File: config.mk
export PLATFORM = asap7
export DESIGN_NAME = ex_muldiv_unit_flat
export DESIGN_NICKNAME = d
export VERILOG_FILES = /design/src/rtl/ex_muldiv_unit_if.sv /design/src/rtl/ex_muldiv_unit.sv /design/src/flat_wrapper.sv
export SDC_FILE = /design/constraint.sdc
export NUM_CORES = 2
export LEC_CHECK = 0
export ABC_AREA = 0
export BUFFER_PORTS_ARGS = -buffer_cell BUFx2_ASAP7_75t_R
export CORE_MARGIN = 3
export CORE_UTILIZATION = 59
export CORNER = BC
export DETAILED_ROUTE_END_ITERATION = 10
export PLACE_DENSITY = 0.93
export REMOVE_ABC_BUFFERS = 1
export SLEW_MARGIN = 10
export SYNTH_ARGS = -nofsm -noshare
export SYNTH_HDL_FRONTEND = slang
export SYNTH_SLANG_ARGS = --single-unit
File: constraint.sdc
# times in ps, capacitances in fF
create_clock -name clock -period 843 [get_ports clock]
set_clock_uncertainty 15 [all_clocks]
set_input_delay 168.6 -clock clock [delete_from_list [all_inputs] [get_ports clock]]
set_output_delay 168.6 -clock clock [all_outputs]
set_load 5 [all_outputs]
File: src/rtl/ex_muldiv_unit_if.sv
// ex_muldiv_unit_if: EX-stage mul/div handshake (start, md_control, operands in; hi, lo, busy out)
interface ex_muldiv_unit_if;
  logic        start;
  logic [2:0]  md_control;
  logic [31:0] op_a;
  logic [31:0] op_b;
  logic [31:0] hi;
  logic [31:0] lo;
  logic        busy;
  modport master(output start, md_control, op_a, op_b, input hi, lo, busy);
  modport slave(input start, md_control, op_a, op_b, output hi, lo, busy);
endinterface

File: src/rtl/ex_muldiv_unit.sv
// ex_muldiv_unit: multi-cycle MULT/MULTU/DIV/DIVU/MTHI/MTLO unit owning HI/LO; clock, reset, md (slave), optional div_by_zero when MD_DIVZERO_FLAG_EN
module ex_muldiv_unit #(
  parameter int MUL_CYCLES = 4,
  parameter int DIV_ITERS  = 32
) (
  input  logic clock,
  input  logic reset,
`ifdef MD_DIVZERO_FLAG_EN
  output logic div_by_zero,
`endif
  ex_muldiv_unit_if.slave md
);
  typedef enum logic [1:0] {IDLE, MUL, DIV, FIX} state_t;
  state_t      state_q, state_d;
  logic [4:0]  cnt_q, cnt_d;
  logic [31:0] a_q, a_d, b_q, b_d, rem_q, rem_d, hi_q, hi_d, lo_q, lo_d;
  logic        sgn_q, sgn_d, neg_q, neg_d, sa_q, sa_d, dz_q, dz_d, busy_q;
  logic [63:0] prod;
  logic [32:0] rem_sh;
  logic        ge, sdiv;
  assign prod   = {{32{sgn_q & a_q[31]}}, a_q} * {{32{sgn_q & b_q[31]}}, b_q};
  assign rem_sh = {rem_q, a_q[31]};
  assign ge     = rem_sh >= {1'b0, b_q};
  assign sdiv   = md.md_control == 3'd3;
  assign md.hi   = hi_q;
  assign md.lo   = lo_q;
  assign md.busy = busy_q;
  always_comb begin
    state_d = state_q;
    cnt_d   = cnt_q;
    a_d     = a_q;
    b_d     = b_q;
    rem_d   = rem_q;
    sgn_d   = sgn_q;
    neg_d   = neg_q;
    sa_d    = sa_q;
    dz_d    = dz_q;
    hi_d    = hi_q;
    lo_d    = lo_q;
    case (state_q)
      IDLE: if (md.start) begin
        if (md.md_control == 3'd1 || md.md_control == 3'd2) begin
          a_d     = md.op_a;
          b_d     = md.op_b;
          sgn_d   = md.md_control == 3'd1;
          cnt_d   = 5'(MUL_CYCLES - 1);
          state_d = MUL;
        end else if (md.md_control == 3'd3 || md.md_control == 3'd4) begin
          dz_d    = md.op_b == '0;
          neg_d   = sdiv & (md.op_a[31] ^ md.op_b[31]);
          sa_d    = sdiv & md.op_a[31];
          a_d     = (sdiv && md.op_a[31] && md.op_b != '0) ? -md.op_a : md.op_a;
          b_d     = (sdiv && md.op_b[31]) ? -md.op_b : md.op_b;
          rem_d   = '0;
          cnt_d   = 5'(DIV_ITERS - 1);
          state_d = (md.op_b == '0) ? FIX : DIV;
        end else if (md.md_control == 3'd5) begin
          hi_d = md.op_a;
        end else if (md.md_control == 3'd6) begin
          lo_d = md.op_a;
        end
      end
      MUL: begin
        cnt_d = cnt_q - 5'(cnt_q != '0);
        if (cnt_q == '0) begin
          hi_d    = prod[63:32];
          lo_d    = prod[31:0];
          state_d = IDLE;
        end
      end
      DIV: begin
        rem_d   = ge ? 32'(rem_sh - {1'b0, b_q}) : rem_sh[31:0];
        a_d     = {a_q[30:0], ge};
        cnt_d   = cnt_q - 5'(cnt_q != '0);
        state_d = (cnt_q == '0) ? FIX : DIV;
      end
      default: begin
        hi_d    = dz_q ? a_q : (sa_q ? -rem_q : rem_q);
        lo_d    = dz_q ? 32'hFFFF_FFFF : (neg_q ? -a_q : a_q);
        state_d = IDLE;
      end
    endcase
  end
  always_ff @(posedge clock) begin
    if (reset) begin
      state_q <= IDLE;
      cnt_q   <= '0;
      a_q     <= '0;
      b_q     <= '0;
      rem_q   <= '0;
      sgn_q   <= 1'b0;
      neg_q   <= 1'b0;
      sa_q    <= 1'b0;
      dz_q    <= 1'b0;
      hi_q    <= '0;
      lo_q    <= '0;
      busy_q  <= 1'b0;
    end else begin
      state_q <= state_d;
      cnt_q   <= cnt_d;
      a_q     <= a_d;
      b_q     <= b_d;
      rem_q   <= rem_d;
      sgn_q   <= sgn_d;
      neg_q   <= neg_d;
      sa_q    <= sa_d;
      dz_q    <= dz_d;
      hi_q    <= hi_d;
      lo_q    <= lo_d;
      busy_q  <= state_d != IDLE;
    end
  end
`ifdef MD_DIVZERO_FLAG_EN
  logic dzf_q, dzf_d;
  always_comb begin
    dzf_d = (state_q == FIX && dz_q) || (dzf_q && !(state_q == IDLE && md.start));
  end
  always_ff @(posedge clock) begin
    if (reset) dzf_q <= 1'b0;
    else dzf_q <= dzf_d;
  end
  assign div_by_zero = dzf_q;
`endif
endmodule
File: src/flat_wrapper.sv
// flat-port wrapper written by rule: the top's interface ports become plain ports
module ex_muldiv_unit_flat 
#(
  parameter int MUL_CYCLES = 4,
  parameter int DIV_ITERS  = 32
)
  (clock, reset, md_start, md_md_control, md_op_a, md_op_b, md_hi, md_lo, md_busy);
  ex_muldiv_unit_if md_i ();
  input  logic clock;
  input  logic reset;
  input wire logic [$bits(md_i.start)-1:0] md_start;
  input wire logic [$bits(md_i.md_control)-1:0] md_md_control;
  input wire logic [$bits(md_i.op_a)-1:0] md_op_a;
  input wire logic [$bits(md_i.op_b)-1:0] md_op_b;
  output wire logic [$bits(md_i.hi)-1:0] md_hi;
  output wire logic [$bits(md_i.lo)-1:0] md_lo;
  output wire logic [$bits(md_i.busy)-1:0] md_busy;
  assign md_i.start = md_start;
  assign md_i.md_control = md_md_control;
  assign md_i.op_a = md_op_a;
  assign md_i.op_b = md_op_b;
  assign md_hi = md_i.hi;
  assign md_lo = md_i.lo;
  assign md_busy = md_i.busy;
  ex_muldiv_unit #(.MUL_CYCLES(MUL_CYCLES), .DIV_ITERS(DIV_ITERS)) u_core (.clock(clock), .reset(reset), .md(md_i));
endmodule
==> results.json <==
{
  "final_nets": 8296,
  "layout-area-overhead-vs-synth_pct": 6.67,
  "route.antenna.remaining_nets": 0,
  "via_count": 63100,
  "htree_levels": 4,
  "violations_in_the_final_reports": "setup timing",
  "place_ws_ps": -30.6,
  "post-route-cell-area_um2": 787,
  "final-max-slew-violation-count": 0,
  "drt_wl_total_mm": 25.3,
  "reg2regPathDepth": 32,
  "reg2reg_slack_ps": -83,
  "worst-path-max-fanout": 11,
  "final_period_minus_worst_setup_slack_ps": 926,
  "synth_top_cell_area_share": 0.286,
  "ratio_of_cells_with_drive_above_1_in_the_final_layout": 0.284,
  "rsz0062_at_grt": "true",
  "max-vdd-ir-drop_uv": 2740,
  "synth-async-reset-ratio": 0,
  "grt_start_max_net_pins": 73,
  "crit_type": "flip-flop to flip-flop",
  "die_width_um": 41.4,
  "core-area_um2": 1240,
  "clock_latency_at_the_later_pin_of_the_worst_skew_pair_ps": 80,
  "hold_depth": 1,
  "post_synthesis_cell_type_count": 39,
  "final-setup-viol-count": 34,
  "crit_path_frequent_cell": "FAx1",
  "worst_slew_pin_slew_ps": 265,
  "n_antenna_cell": 0,
  "floorplan.die_area_um2": 1710,
  "cts.path.max_buffers": 2,
  "layout_commonest_cell": "INVx1",
  "synth-seq-cells": 172,
  "worst_setup_path_start_kind": "flip-flop",
  "critPathMaxStageDelay_ps": 63,
  "yosysWarnings": 1,
  "hold_viol": 0,
  "tritoncts": "done",
  "post_synth.cell_area_avg_um2": 0.106,
  "clkSinkCount": 172,
  "placement_rows": 130,
  "placedInstanceArea_um2": 756,
  "grt_use_total": 0.157,
  "fin_tns_setup_ps": -1686,
  "critPathCaptureType": "flip-flop",
  "initial_utilization": 0.595,
  "via_count_of_the_first_global_routing_pass": 58000,
  "post-route-period-util": 1.10,
  "hold_class": "flip-flop to flip-flop",
  "drv_cap": 0,
  "result_of_the_run": "finished with violations",
  "crit_arrival_ps": 967,
  "grt_pass1_wl_mm": 33.3,
  "post_synth_instance_area_um2": 738,
  "design.portCount": 135,
  "timing.critical_path.slowest_stage_cell": "FAx1",
  "synth_ff_type": "DFFHQNx1",
  "final_wtd_congestion": 0.692,
  "clock.fmax_ghz": 1.08,
  "grt-ovfl-total": 0,
  "power_density_nw_per_um2": 4190,
  "synth.area.top_cells": "FAx1 (29%), NOR2x1 (13%), INVx1 (12%)",
  "m2Wirelength_mm": 4.65,
  "post_drt_wl_per_cell_um": 3.36,
  "detailedRoute.firstIterationViolations": 2150,
  "dr_wl_m3_mm": 11.9,
  "filler_cell_count": 4137,
  "drt_first_pass_iters": 5,
  "cts_root_buf": "BUFx8",
  "number_of_clock_buffers_inserted_by_tritoncts": 17,
  "wl_m4_mm": 5.44,
  "static-leakage-power_nw": 614,
  "dieHeight_um": 41.4,
  "finalHoldWorstSlack_ps": 27.4,
  "synth.largest_area_cell": "FAx1",
  "worst_slew_margin_rel": 0.172,
  "port_buffers": 134,
  "drc_errors": 0,
  "layout.cells.most_common_list": "INVx1 (2036), NOR2x1 (1064), FAx1 (1034)",
  "via_per_inst": 8.38,
  "clkTransAtPathRegs_ps": 14,
  "seq_area_frac_synth": 0.0679,
  "dpl.hpwl_mm": 18.0,
  "cp.required_ps": 884,
  "postLayoutSetupSlackWorst_ps": -82.8,
  "netlist_instances": 6971
}
-- critical path, delay by kind of cell (launching register included) --
kind / cells / cell delay [ps]
compound gates: 7 / 153
xor+xnor: 1 / 20
fa+ha+maj: 9 / 381
buf+inv: 9 / 161
flops: 1 / 49
simple gates: 6 / 105
-- report_power, final --
part	switching (mW)	internal (mW)
Clock	0.200	0.210
Sequential	0.0451	0.353
Combinational	1.45	1.05
Total	1.69	1.61
-- synthesized netlist by cell type (10+ instances only) --
cell      count
AO32x1       16
DFFHQNx1    172
BUFx2       408
OR2x2       176
XNOR2x2     397
AND3x1       71
OR4x1        16
OAI22x1      32
AND4x1       21
AO21x1      241
XOR2x2      195
OAI21x1      57
NOR2x1     1076
AND5x1       10
FAx1       1034
OA211x2     123
AOI21x1      25
OR3x1       105
NAND2x1     179
MAJx2       139
OA21x2      127
AO22x1       11
AND2x2      187
AO221x1      70
INVx1      2041
-- stage by stage --
step | instances | total power [mW] | utilization
finish | 7531 | 3.30 | 0.635
global route | 7531 | 3.33 | 0.635
CTS | 7363 | 3.08 | 0.621
detailed placement | 7291 | 2.62 | 0.610
global placement | 7291 | 2.58 | 0.610
floorplan | 6561 | 2.25 | -
-- final cells by class --
type,count,area [um2],area share
clock buffer,17,5.31,0.00674
clock inverter,15,4.62,0.00587
inverter,2041,89.3,0.113
multi-input combinational,4348,570,0.723
sequential,172,50.5,0.0641
tap,326,9.51,0.0121
timing repair buffer,612,58.6,0.0744
-- cells by family (layout without fill, tap and decap cells) --
group / after synthesis / after routing / synth area share
simple gates: 1849 / 1849 / 0.221
xor+xnor: 592 / 592 / 0.129
flops: 172 / 172 / 0.0679
compound gates: 734 / 734 / 0.111
fa+ha+maj: 1173 / 1173 / 0.311
buf+inv: 2451 / 2685 / 0.162
-- path summary, 6_finish.rpt --
| kind | startpoint | to |
|---|---|---|
| max | u_core.b_q[4] | u_core.md.hi[31] |
| min | u_core.md.lo[0] | u_core.md.lo[0] |
| min reg2reg | u_core.md.lo[0] | u_core.md.lo[0] |
| max reg2reg | u_core.b_q[4] | u_core.md.hi[31] |
-- metal layers --
layer	vias up	global-route usage	share of wire
M5	205	0.0898	0.12
M1	18400	-	-
M6	14	0.00486	0.0076
M4	2433	0.0890	0.22
M7	-	0.00654	0.0035
M2	32600	0.273	0.18
M3	9489	0.315	0.47
-- state kept, by name, summed over array words and instances, names as in the netlist --
name,cells
u_core.a_q,32
u_core.cnt_q,5
u_core.dz_q,1
u_core.state_q,2
u_core.md.lo,32
u_core.rem_q,32
u_core.neg_q,1
u_core.md.busy,1
u_core.sa_q,1
u_core.b_q,32
u_core.sgn_q,1
u_core.md.hi,32
-- repair_timing --
action / in CTS / in global routing
pin swaps: 28 / 113
gates resized for setup: 8 / 60
hold endpoints to repair: 0 / 0
hold buffers: 0 / 0
cloned: 0 / 5
setup buffers: 40 / 163
setup endpoints to repair: 21 / 30
Note: power is estimated with default switching activity, not from simulation.
